This design was run with a modified .lib file in place of the original IHP SG13G2 PDK's. Gate delays, capacitances and power were changed (see the excerpt below), so these are not the results of the original IHP SG13G2. The PDK's .lef, .gds and wire RC files are unchanged.

### src/rtl/scan_decoder.sv
// rtl/scan_decoder.sv - registered binary-to-one-hot decoder with prescaled scan mode
// Define ACTIVE_LOW_OUT_EN to drive d inverted (reset/disabled value all ones).
module scan_decoder #(
  parameter int SEL_W    = 3,
  parameter int NUM_OUT  = 8,
  parameter int TICK_DIV = 4
) (
  input  logic               clk,
  input  logic               rst,
  input  logic               en,
  input  logic               mode,
  input  logic [SEL_W-1:0]   sel,
  input  logic               hold,
  output logic [NUM_OUT-1:0] d,
  output logic [SEL_W-1:0]   idx,
  output logic               valid,
  output logic               wrap
);

  localparam int             PW       = (TICK_DIV > 1) ? $clog2(TICK_DIV) : 1;
  localparam logic [PW-1:0]  PRE_LAST = PW'(TICK_DIV - 1);
  localparam logic [SEL_W-1:0] LAST_IDX = SEL_W'(NUM_OUT - 1);

  typedef enum logic {ST_DIRECT, ST_SCAN} state_e;

  state_e               state_q, state_d;
  logic [PW-1:0]        pre_q, pre_d;
  logic [SEL_W-1:0]     idx_q, idx_d;
  logic [NUM_OUT-1:0]   oh_q, oh_d;
  logic                 valid_q, valid_d;
  logic                 wrap_q, wrap_d;

  always_comb begin
    state_d = state_q;
    pre_d   = pre_q;
    idx_d   = idx_q;
    oh_d    = '0;
    valid_d = 1'b0;
    wrap_d  = 1'b0;
    if (!mode) begin
      state_d = ST_DIRECT;
      idx_d   = sel;
      if (en && (sel <= LAST_IDX)) begin
        oh_d    = NUM_OUT'(1) << sel;
        valid_d = 1'b1;
      end
    end else begin
      state_d = ST_SCAN;
      // Entering scan always restarts at channel 0; the step is skipped that cycle.
      if (state_q == ST_DIRECT) begin
        idx_d = '0;
        pre_d = '0;
      end else if (en && !hold) begin
        if (pre_q == PRE_LAST) begin
          pre_d = '0;
          if (idx_q == LAST_IDX) begin
            idx_d  = '0;
            wrap_d = 1'b1;
          end else begin
            idx_d = idx_q + SEL_W'(1);
          end
        end else begin
          pre_d = pre_q + PW'(1);
        end
      end
      if (en) begin
        oh_d    = NUM_OUT'(1) << idx_d;
        valid_d = 1'b1;
      end
    end
  end

  always_ff @(posedge clk or posedge rst) begin
    if (rst) begin
      state_q <= ST_DIRECT;
      pre_q   <= '0;
      idx_q   <= '0;
      oh_q    <= '0;
      valid_q <= 1'b0;
      wrap_q  <= 1'b0;
    end else begin
      state_q <= state_d;
      pre_q   <= pre_d;
      idx_q   <= idx_d;
      oh_q    <= oh_d;
      valid_q <= valid_d;
      wrap_q  <= wrap_d;
    end
  end

`ifdef ACTIVE_LOW_OUT_EN
  assign d = ~oh_q;
`else
  assign d = oh_q;
`endif
  assign idx   = idx_q;
  assign valid = valid_q;
  assign wrap  = wrap_q;

endmodule

### config.mk
export PLATFORM = ihp-sg13g2
export DESIGN_NAME = scan_decoder
export DESIGN_NICKNAME = d
export VERILOG_FILES = /design/src/rtl/scan_decoder.sv
export SDC_FILE = /design/constraint.sdc
export NUM_CORES = 1
export LEC_CHECK = 0
export ABC_AREA = 0
export BUFFER_PORTS_ARGS = -buffer_cell sg13g2_buf_4
export CAP_MARGIN = 20
export CORE_AREA = 20 20 83 86
export DETAILED_ROUTE_END_ITERATION = 8
export DIE_AREA = 0 0 103 106
export LIB_FILES = /design/modified/sg13g2_stdcell_typ_1p20V_25C.lib
export PLACE_DENSITY = 0.6
export SLEW_MARGIN = 30
export SYNTH_ARGS = -nofsm -noshare
export SYNTH_HDL_FRONTEND = slang
export SYNTH_SLANG_ARGS = --single-unit
### constraint.sdc
create_clock -name clk -period 2.9 [get_ports clk]
set_input_delay 0.145 -clock clk [delete_from_list [all_inputs] [get_ports clk]]
set_output_delay 0.145 -clock clk [all_outputs]
set_load 0.05 [all_outputs]
### ihp-sg13g2_excerpts/config.mk
# From ihp-sg13g2/config.mk (excerpt)
# A value set with ?= is a default, which the design's own settings replace.
export DONT_USE_CELLS += \
sg13g2_lgcp_1 \
sg13g2_sighold \
sg13g2_slgcp_1 \
sg13g2_dfrbp_2
export IO_PLACER_V ?= Metal2
export IO_PLACER_H ?= Metal3
export CORE_MARGIN ?= 17.5
export PLACE_DENSITY ?= 0.65
export MIN_ROUTING_LAYER    ?= Metal2
export MAX_ROUTING_LAYER    ?= Metal5
### ihp-sg13g2_excerpts/tech.lef
# From ihp-sg13g2/lef/sg13g2_tech.lef (excerpt)
LAYER Metal2
  TYPE ROUTING ;
  DIRECTION VERTICAL ;
  PITCH 0.48 ;
  WIDTH 0.20 ;
END Metal2
LAYER Metal3
  TYPE ROUTING ;
  DIRECTION HORIZONTAL ;
  PITCH 0.42 ;
  WIDTH 0.20 ;
END Metal3
LAYER Metal4
  TYPE ROUTING ;
  DIRECTION VERTICAL ;
  PITCH 0.48 ;
  WIDTH 0.20 ;
END Metal4
LAYER Metal5
  TYPE ROUTING ;
  DIRECTION HORIZONTAL ;
  PITCH 0.42 ;
  WIDTH 0.20 ;
END Metal5
# From ihp-sg13g2/lef/sg13g2_stdcell.lef (excerpt)
SITE CoreSite
  CLASS CORE ;
  SIZE 0.48 BY 3.78 ;
END CoreSite
### ihp-sg13g2_excerpts/setRC.tcl
# From ihp-sg13g2/setRC.tcl (excerpt)
# kohm/um and pF/um, for estimates until the routed wires are extracted.
set_layer_rc -layer Metal2 -resistance 2.53519E-03 -capacitance 1.69121E-04
set_layer_rc -layer Metal3 -resistance 1.54329E-03 -capacitance 1.82832E-04
set_layer_rc -layer Metal4 -resistance 6.31424E-04 -capacitance 1.66454E-04
set_layer_rc -layer Metal5 -resistance 6.84051E-04 -capacitance 8.57431E-05
set_wire_rc -signal -resistance 2.07259E-03 -capacitance 1.73072E-04
set_wire_rc -clock -resistance 2.48603E-03 -capacitance 1.44812E-04
### ihp-sg13g2_excerpts/modified/cells.lib
/* modified .lib: these are not the original PDK's values */
/* An excerpt, not the whole library; the values are the modified ones that the flow read. It holds,
   for a selection of cell families, the type with the most instances after synthesis. Some cells of
   the worst setup path after synthesis are included. Some of that path's arcs have their delay
   table, with only the index points near the path's slews and loads. Where several tables fit an
   arc's edges, the slowest sets its delay; tables that set no delay on this path are left out. The
   other tables are samples, cut to their first index points. Everything else is left out. */
/* /design/modified/sg13g2_stdcell_typ_1p20V_25C.lib (modified) */
library (sg13g2_stdcell_typ_1p20V_25C) {
  delay_model : table_lookup;
  capacitive_load_unit (1,pf);
  leakage_power_unit : "1pW";
  time_unit : "1ns";
  voltage_unit : "1V";
  nom_voltage : 1.2;
  power_lut_template (POWER_7x7ds1) {
    variable_1 : input_transition_time;
    variable_2 : total_output_net_capacitance;
  }
  lu_table_template (TIMING_DELAY_7x7ds1) {
    variable_1 : input_net_transition;
    variable_2 : total_output_net_capacitance;
  }
  power_lut_template (passive_POWER_7x1ds1) {
    variable_1 : input_transition_time;
  }
  cell (sg13g2_a21oi_1) {
    area : 9.072;
    cell_leakage_power : 45.7908;
    pin (Y) {
      direction : "output";
      function : "!((A1*A2)+B1)";
    }
    pin (A1) {
      direction : "input";
      capacitance : 0.0022303;
    }
    pin (A2) {
      direction : "input";
      capacitance : 0.00225662;
    }
    pin (B1) {
      direction : "input";
      capacitance : 0.00212993;
    }
  }
  cell (sg13g2_a221oi_1) {
    area : 14.5152;
    pin (Y) {
      direction : "output";
      function : "!((A1*A2)+(B1*B2)+C1)";
      timing () {
        related_pin : "C1";
        timing_sense : negative_unate;
        timing_type : combinational;
        when : "(!A1 * !A2 * B1 * !B2)";
        cell_rise (TIMING_DELAY_7x7ds1) {
          index_1 ("0.0186, 0.0966");
          index_2 ("0.001, 0.0234, 0.039");
          values ( \
            "0.0851696, 0.319039, 0.478376", \
            "0.124927, 0.364252, 0.524286" \
          );
        }
      }
    }
    pin (A1) {
      direction : "input";
      capacitance : 0.00219525;
    }
    pin (A2) {
      direction : "input";
      capacitance : 0.00222183;
    }
    pin (B1) {
      direction : "input";
      capacitance : 0.00216415;
    }
    pin (B2) {
      direction : "input";
      capacitance : 0.00223524;
    }
    pin (C1) {
      direction : "input";
      capacitance : 0.00211337;
    }
  }
  cell (sg13g2_and2_1) {
    area : 9.072;
    cell_leakage_power : 88.0704;
    pin (X) {
      direction : "output";
      function : "(A*B)";
      timing () {
        related_pin : "B";
        timing_sense : positive_unate;
        timing_type : combinational;
        cell_rise (TIMING_DELAY_7x7ds1) {
          index_1 ("0.174, 0.3294");
          index_2 ("0.001, 0.0234");
          values ( \
            "0.164632, 0.259545", \
            "0.205374, 0.303668" \
          );
        }
      }
    }
    pin (A) {
      direction : "input";
      capacitance : 0.00200862;
    }
    pin (B) {
      direction : "input";
      capacitance : 0.00200353;
    }
  }
  cell (sg13g2_buf_2) {
    area : 9.072;
    cell_leakage_power : 143.421;
    pin (X) {
      direction : "output";
      function : "A";
      timing () {
        related_pin : "A";
        timing_sense : positive_unate;
        timing_type : combinational;
        cell_rise (TIMING_DELAY_7x7ds1) {
          index_1 ("0.0186, 0.0966, 0.174");
          index_2 ("0.001, 0.0468");
          values ( \
            "0.0773743, 0.174159", \
            "0.129042, 0.227318", \
            "0.162472, 0.262792" \
          );
        }
      }
    }
    pin (A) {
      direction : "input";
      capacitance : 0.00206922;
    }
  }
  cell (sg13g2_dfrbpq_1) {
    area : 48.9888;
    cell_leakage_power : 316.52;
    pin (Q) {
      direction : "output";
      function : "IQ";
      timing () {
        related_pin : "CLK";
        timing_sense : non_unate;
        timing_type : rising_edge;
        cell_rise (TIMING_DELAY_7x7ds1) {
          index_1 ("0.0186, 0.0966, 0.174");
          index_2 ("0.039, 0.0648, 0.108");
          values ( \
            "0.294008, 0.373784, 0.506475", \
            "0.336479, 0.415857, 0.548636", \
            "0.364825, 0.444191, 0.576929" \
          );
        }
      }
    }
    pin (CLK) {
      direction : "input";
      capacitance : 0.00227114;
      internal_power () {
        rise_power (passive_POWER_7x1ds1) {
          index_1 ("0.0186, 0.0966");
          values ( \
            "0.015576, 0.0150313" \
          );
        }
      }
    }
    pin (D) {
      direction : "input";
      capacitance : 0.00116409;
    }
    pin (RESET_B) {
      direction : "input";
      capacitance : 0.00417106;
    }
    ff (IQ,IQN) {
      clear : "RESET_B'";
      clocked_on : "CLK";
      next_state : "D";
    }
  }
  cell (sg13g2_inv_1) {
    area : 5.4432;
    cell_leakage_power : 34.0217;
    pin (Y) {
      direction : "output";
      function : "!(A)";
      timing () {
        related_pin : "A";
        timing_sense : negative_unate;
        timing_type : combinational;
        cell_rise (TIMING_DELAY_7x7ds1) {
          index_1 ("0.0186, 0.0966");
          index_2 ("0.001, 0.0234");
          values ( \
            "0.0215929, 0.0891417", \
            "0.0418251, 0.133748" \
          );
        }
      }
    }
    pin (A) {
      direction : "input";
      capacitance : 0.00289612;
    }
  }
  cell (sg13g2_mux2_1) {
    area : 18.144;
    cell_leakage_power : 142.877;
    pin (X) {
      direction : "output";
      function : "(!S*A0)+(S*A1)";
      timing () {
        related_pin : "A0";
        timing_sense : positive_unate;
        timing_type : combinational;
        cell_rise (TIMING_DELAY_7x7ds1) {
          index_1 ("0.0186, 0.0966, 0.174");
          index_2 ("0.001, 0.0234");
          values ( \
            "0.0754296, 0.142855", \
            "0.109336, 0.177079", \
            "0.13241, 0.201005" \
          );
        }
      }
    }
    pin (A0) {
      direction : "input";
      capacitance : 0.00228005;
    }
    pin (A1) {
      direction : "input";
      capacitance : 0.00236538;
    }
    pin (S) {
      direction : "input";
      capacitance : 0.00414125;
    }
  }
  cell (sg13g2_nand2_1) {
    area : 7.2576;
    cell_leakage_power : 32.4982;
    pin (Y) {
      direction : "output";
      function : "!(A*B)";
      internal_power () {
        related_pin : "B";
        rise_power (POWER_7x7ds1) {
          index_1 ("0.0186, 0.0966");
          index_2 ("0.001, 0.0234, 0.039");
          values ( \
            "0.00239769, 0.00257904, 0.0025487", \
            "0.00221017, 0.00241171, 0.0024181" \
          );
        }
      }
    }
    pin (A) {
      direction : "input";
      capacitance : 0.0026262;
    }
    pin (B) {
      direction : "input";
      capacitance : 0.00271009;
    }
  }
  cell (sg13g2_nand4_1) {
    area : 10.8864;
    pin (Y) {
      direction : "output";
      function : "!(A*B*C*D)";
      timing () {
        related_pin : "D";
        timing_sense : negative_unate;
        timing_type : combinational;
        cell_fall (TIMING_DELAY_7x7ds1) {
          index_1 ("0.0186, 0.0966, 0.174");
          index_2 ("0.001, 0.0234");
          values ( \
            "0.0696833, 0.219148", \
            "0.091387, 0.243587", \
            "0.10626, 0.263286" \
          );
        }
      }
    }
    pin (A) {
      direction : "input";
      capacitance : 0.00261264;
    }
    pin (B) {
      direction : "input";
      capacitance : 0.00273941;
    }
    pin (C) {
      direction : "input";
      capacitance : 0.00275645;
    }
    pin (D) {
      direction : "input";
      capacitance : 0.0027294;
    }
  }
  cell (sg13g2_nor2_1) {
    area : 7.2576;
    cell_leakage_power : 43.9495;
    pin (Y) {
      direction : "output";
      function : "!(A+B)";
      timing () {
        related_pin : "A";
        timing_sense : negative_unate;
        timing_type : combinational;
        cell_rise (TIMING_DELAY_7x7ds1) {
          index_1 ("0.0186, 0.0966, 0.174");
          index_2 ("0.001, 0.0234");
          values ( \
            "0.0570491, 0.235167", \
            "0.0892304, 0.277494", \
            "0.106716, 0.314427" \
          );
        }
      }
    }
    pin (A) {
      direction : "input";
      capacitance : 0.00212848;
    }
    pin (B) {
      direction : "input";
      capacitance : 0.00204334;
    }
  }
  cell (sg13g2_o21ai_1) {
    area : 9.072;
    cell_leakage_power : 101.312;
    pin (Y) {
      direction : "output";
      function : "!((A1+A2)*B1)";
      timing () {
        related_pin : "A1";
        timing_sense : negative_unate;
        timing_type : combinational;
        cell_rise (TIMING_DELAY_7x7ds1) {
          index_1 ("0.0186, 0.0966");
          index_2 ("0.001, 0.0234, 0.039");
          values ( \
            "0.078873, 0.26388, 0.390561", \
            "0.112511, 0.302118, 0.429133" \
          );
        }
      }
      internal_power () {
        related_pin : "B1";
        rise_power (POWER_7x7ds1) {
          index_1 ("0.0186, 0.0966");
          index_2 ("0.001, 0.0234");
          values ( \
            "0.00265826, 0.00346437", \
            "0.00241752, 0.00309389" \
          );
        }
      }
    }
    pin (A1) {
      direction : "input";
      capacitance : 0.00262981;
    }
    pin (A2) {
      direction : "input";
      capacitance : 0.00260567;
    }
    pin (B1) {
      direction : "input";
      capacitance : 0.00250351;
    }
  }
  cell (sg13g2_or3_1) {
    area : 12.7008;
    cell_leakage_power : 73.1538;
    pin (X) {
      direction : "output";
      function : "(A+B+C)";
      timing () {
        related_pin : "A";
        timing_sense : positive_unate;
        timing_type : combinational;
        cell_rise (TIMING_DELAY_7x7ds1) {
          index_1 ("0.0186, 0.0966, 0.174");
          index_2 ("0.001, 0.0234, 0.039");
          values ( \
            "0.0697209, 0.142773, 0.18998", \
            "0.113877, 0.187355, 0.234519", \
            "0.143898, 0.218555, 0.265678" \
          );
        }
      }
    }
    pin (A) {
      direction : "input";
      capacitance : 0.00254235;
    }
    pin (B) {
      direction : "input";
      capacitance : 0.00247708;
    }
    pin (C) {
      direction : "input";
      capacitance : 0.00235502;
    }
  }
  cell (sg13g2_xnor2_1) {
    area : 14.5152;
    pin (Y) {
      direction : "output";
      function : "!(A^B)";
      timing () {
        related_pin : "B";
        timing_sense : positive_unate;
        timing_type : combinational;
        when : "A";
        cell_fall (TIMING_DELAY_7x7ds1) {
          index_1 ("0.0966, 0.174, 0.3294");
          index_2 ("0.001, 0.0234");
          values ( \
            "0.0852456, 0.162049", \
            "0.102293, 0.180046", \
            "0.126735, 0.206651" \
          );
        }
      }
    }
    pin (A) {
      direction : "input";
      capacitance : 0.00404769;
    }
    pin (B) {
      direction : "input";
      capacitance : 0.00366358;
    }
  }
  cell (sg13g2_xor2_1) {
    area : 14.5152;
    cell_leakage_power : 164.487;
    pin (X) {
      direction : "output";
      function : "(A^B)";
    }
    pin (A) {
      direction : "input";
      capacitance : 0.00413659;
    }
    pin (B) {
      direction : "input";
      capacitance : 0.00369764;
    }
  }
}
(results with the modified .lib)
Use of the excerpt's cells after synthesis
{ "synth_cells_by_type": {"columns": ["cell", "n", "area_um2"], "rows": [
  ["dfrbpq_1", 16, 783.8],
  ["nand2_1", 9, 65.3],
  ["inv_1", 8, 43.5],
  ["o21ai_1", 7, 63.5],
  ["nor2_1", 7, 50.8],
  ["nand4_1", 4, 43.5],
  ["a21oi_1", 4, 36.3],
  ["xor2_1", 2, 29.0],
  ["and2_1", 2, 18.1],
  ["mux2_1", 1, 18.1],
  ["a221oi_1", 1, 14.5],
  ["xnor2_1", 1, 14.5],
  ["or3_1", 1, 12.7],
  ["buf_2", 1, 9.1],
  ["other types (11)", 17, 183.2],
  ["all cells", 81, 1386.1]
]} }

Cell delays on the worst setup path before layout
Ideal clock, no wire load.
{ "synth_launch": {"kind": "register -> register", "launch_clock_arrival_ns": 0.0000} }
{ "synth_arcs": {"columns": ["cell", "arc", "edges", "input_slew_ns", "load_cap_pF", "cell_delay_ns"], "rows": [
  ["dfrbpq_1", "CLK -> Q", "rise -> rise", 0.0000, 0.0692, 0.3774],
  ["and2_1", "B -> X", "rise -> rise", 0.3184, 0.0028, 0.2106],
  ["nand4_1", "D -> Y", "rise -> fall", 0.0489, 0.0096, 0.1360],
  ["xnor2_1", "B -> Y", "fall -> fall", 0.1229, 0.0041, 0.1017],
  ["a21o_1", "A2 -> X", "fall -> fall", 0.0597, 0.0084, 0.1936],
  ["a221oi_1", "C1 -> Y", "fall -> rise", 0.0606, 0.0012, 0.1082]
]} }
{ "synth_capture": {"t_arrival_ns": 1.1276, "required_time_ns": 2.7346, "setup_slack_ns": 1.6071} }

(results with the modified .lib)
==> impl_metrics.env <==
export IMPL_status="completed"
export IMPL_drv_fanout=0
export IMPL_dp_hpwl_um=2110
export IMPL_metal2_length_um=1320
export IMPL_antenna_found_initial=0
export IMPL_cts_tree="done"
export IMPL_rows=16
export IMPL_cap_violations=0
export IMPL_wl_per_cell_um=23.9
export IMPL_core_area_sq_um=3770
export IMPL_start_util_pct=36.7
export IMPL_grt_max_degree=9
export IMPL_peakVddDrop_mv=1.66
export IMPL_worst_slack_ns=1.41
export IMPL_clock_fmax_ghz=0.672
export IMPL_required_ns=2.99
export IMPL_arrival_ns=1.58
export IMPL_wirelength_um=2630
export IMPL_postCtsSetupBuffers=0
export IMPL_gr_total_overflow=0
export IMPL_htreeDepth=2
export IMPL_wl_metal4_um=49
export IMPL_gp_congestion=0.499
export IMPL_critPathLaunchType="input port"
export IMPL_min_delay_start="en"
export IMPL_post_cts_resized=0
export IMPL_die_w_um=103
export IMPL_r2r_end="d[0]"
export IMPL_final_layout_size_suffix_gt1_share_pct=24.5
export IMPL_rsz0062_at_grt="false"
export IMPL_yosysSeqAreaShare_pct=56.5
export IMPL_root_buffer="buf_2"
export IMPL_numCtsBuffers=5
export IMPL_reg2reg_depth=5
export IMPL_cp_end_kind="flop"
export IMPL_synth_top_area_cell="dfrbpq_1"
export IMPL_drt_iter0_markers=85
export IMPL_ys_types=25
export IMPL_synthCells=81
export IMPL_crit_type="in -> reg"
export IMPL_min_period_ns=1.49
export IMPL_yosysWarnings=1
export IMPL_relSlewSlack_pct=89.1
export IMPL_synthTopCellsByCount="16 x dfrbpq_1, 9 x nand2_1, 8 x inv_1"
export IMPL_yosys_register_bits=16
export IMPL_clkTransAtPathRegs_ns=0.06
export IMPL_drv_slew=0
export IMPL_dpl_worst_slack_ns=1.58
export IMPL_top_layer_used="Metal4"
export IMPL_flow_area_growth_from_synthesis_pct=26.8
export IMPL_cts_path_max_buffers=2
export IMPL_r2r_setup_slack_ns=1.60
export IMPL_dieArea_sq_um=10900
export IMPL_globalRouteTotalUtil_pct=3.83
export IMPL_antenna_left=0
export IMPL_grt_pass1_wl_um=4340
export IMPL_cp_startpoint="mode"
export IMPL_ios=21
export IMPL_avgSynthCellArea_sq_um=17.1
export IMPL_cts_sinks=16
export IMPL_setup_violations=0
export IMPL_pwr_density_cell_nw_per_um2=337
export IMPL_antenna_cells=0
export IMPL_vias_per_cell=5.93
export IMPL_drc=0
export IMPL_post_synth_top_count_cell="dfrbpq_1"
export IMPL_insertion_delay_ns=0.25
export IMPL_vias=652
export IMPL_grt_pass1_vias=675
export IMPL_first_pass_iters=4
export IMPL_hold_slack_ns=0.0382
export IMPL_final_period_utilization_pct=51.3
export IMPL_finalHoldViolCount=0
export IMPL_tightest_slew_ns=0.272
export IMPL_ys_flop_type="dfrbpq_1"
export IMPL_fin_util_pct=46.6
export IMPL_synth_top_area_share_pct=56.5
export IMPL_skew_ns=0.00608
export IMPL_synth_fp_nets=89
export IMPL_fin_setup_tns_ns=0
export IMPL_leakage_uw=0.0703
export IMPL_well_tap_count=0
export IMPL_port_buffers=20
export IMPL_final_nets=120
export IMPL_multi_input_area_sq_um=550
export IMPL_reg2reg_from="idx[0]"
export IMPL_wl_metal3_um=1270
export IMPL_syn_area_sq_um=1390
export IMPL_die_h_um=106
export IMPL_regArea_sq_um=784
export IMPL_endpoint="d[0]"
export IMPL_synthTopCellsByArea="dfrbpq_1 57%, nand2_1 4.7%, o21ai_1 4.6%"
export IMPL_hp_class="in -> reg"
export IMPL_nFillCells=226
export IMPL_cp_max_fo=6
==> registers in the layout, indices dropped and copies added (netlist names) <==
| signal | flops |
|---|---|
| d | 8 |
| idx | 3 |
| pre_q | 2 |
| state_q | 1 |
| valid | 1 |
| wrap | 1 |
==> stage by stage <==
stage | cells | instance area [sq um] | power [uW]
6_report | 110 | 1760 | 593
5_1_grt | 110 | 1760 | 611
4_1_cts | 109 | 1740 | 597
3_5_place_dp | 104 | 1700 | 507
3_3_place_gp | 104 | 1700 | 506
2_1_floorplan | 81 | 1390 | 477
==> placed cells by master (no fill, tap or decap), types with 2 or more instances in the layout <==
| cell type | netlist | final |
|---|---|---|
| nand3_1 | 2 | 2 |
| a22oi_1 | 2 | 2 |
| and2_1 | 2 | 2 |
| nor2_1 | 7 | 7 |
| dfrbpq_1 | 16 | 16 |
| a21o_1 | 3 | 3 |
| buf_2 | 1 | 5 |
| o21ai_1 | 7 | 7 |
| nor2b_1 | 3 | 3 |
| buf_1 | 0 | 4 |
| xor2_1 | 2 | 2 |
| buf_4 | 0 | 20 |
| inv_1 | 8 | 8 |
| a21oi_1 | 4 | 4 |
| nand2_1 | 9 | 9 |
| nand4_1 | 4 | 4 |
==> where the power goes <==
group / internal, uW / switching [uW] / total [uW]
sequential: 432 / 4.05 / 436
combinational: 33.9 / 30.0 / 63.9
clock: 52.9 / 40.3 / 93.3
==> metal layers <==
metal	up-vias	track usage, %
Metal5	-	0
Metal4	0	0
Metal3	14	6.09
Metal2	287	9.79
Metal1	351	-
==> final cells by class <==
type	count	area share [%]
multi-input combinational	56	31.3
timing repair buffer	25	19.1
sequential	16	44.6
inverter	8	2.48
clock buffer	5	2.58
==> timing repair <==
action / in CTS / in global routing
setup endpoints to repair: 0 / 0
endpoints found under the hold margin: 0 / 1
hold buffers: 0 / 1
==> worst min path at each step <==
| stage | end | slack (ns) | depth (start not counted) |
|---|---|---|---|
| after floorplan | state_q | 0.18 | 0 |
| after global placement | valid | 0.29 | 1 |
| after detailed placement | state_q | 0.29 | 1 |
| after CTS | state_q | 0.01 | 1 |
| after global routing | valid | 0.009 | 1 |
| final | valid | 0.04 | 1 |
==> logic make-up (layout without fill, tap and decap cells) <==
kind of cell | Yosys count | after routing | share of synthesized area, %
and+or+nand+nor | 35 | 35 | 22.6
muxes | 1 | 1 | 1.31
AOI/OAI and AO/OA | 17 | 17 | 12.6
buffers and inverters | 9 | 38 | 3.80
xor gates and xnor gates | 3 | 3 | 3.14
DFF | 16 | 16 | 56.5
==> worst max-delay path, cell delays in order <==
cell and delay (ns):
dlygate4sd3_1 0.48, buf_4 0.15, inv_1 0.10, nor2_2 0.17, buf_1 0.21, a21o_1 0.24
a221oi_1 0.09
No activity file was read; power rests on OpenSTA's default activity.
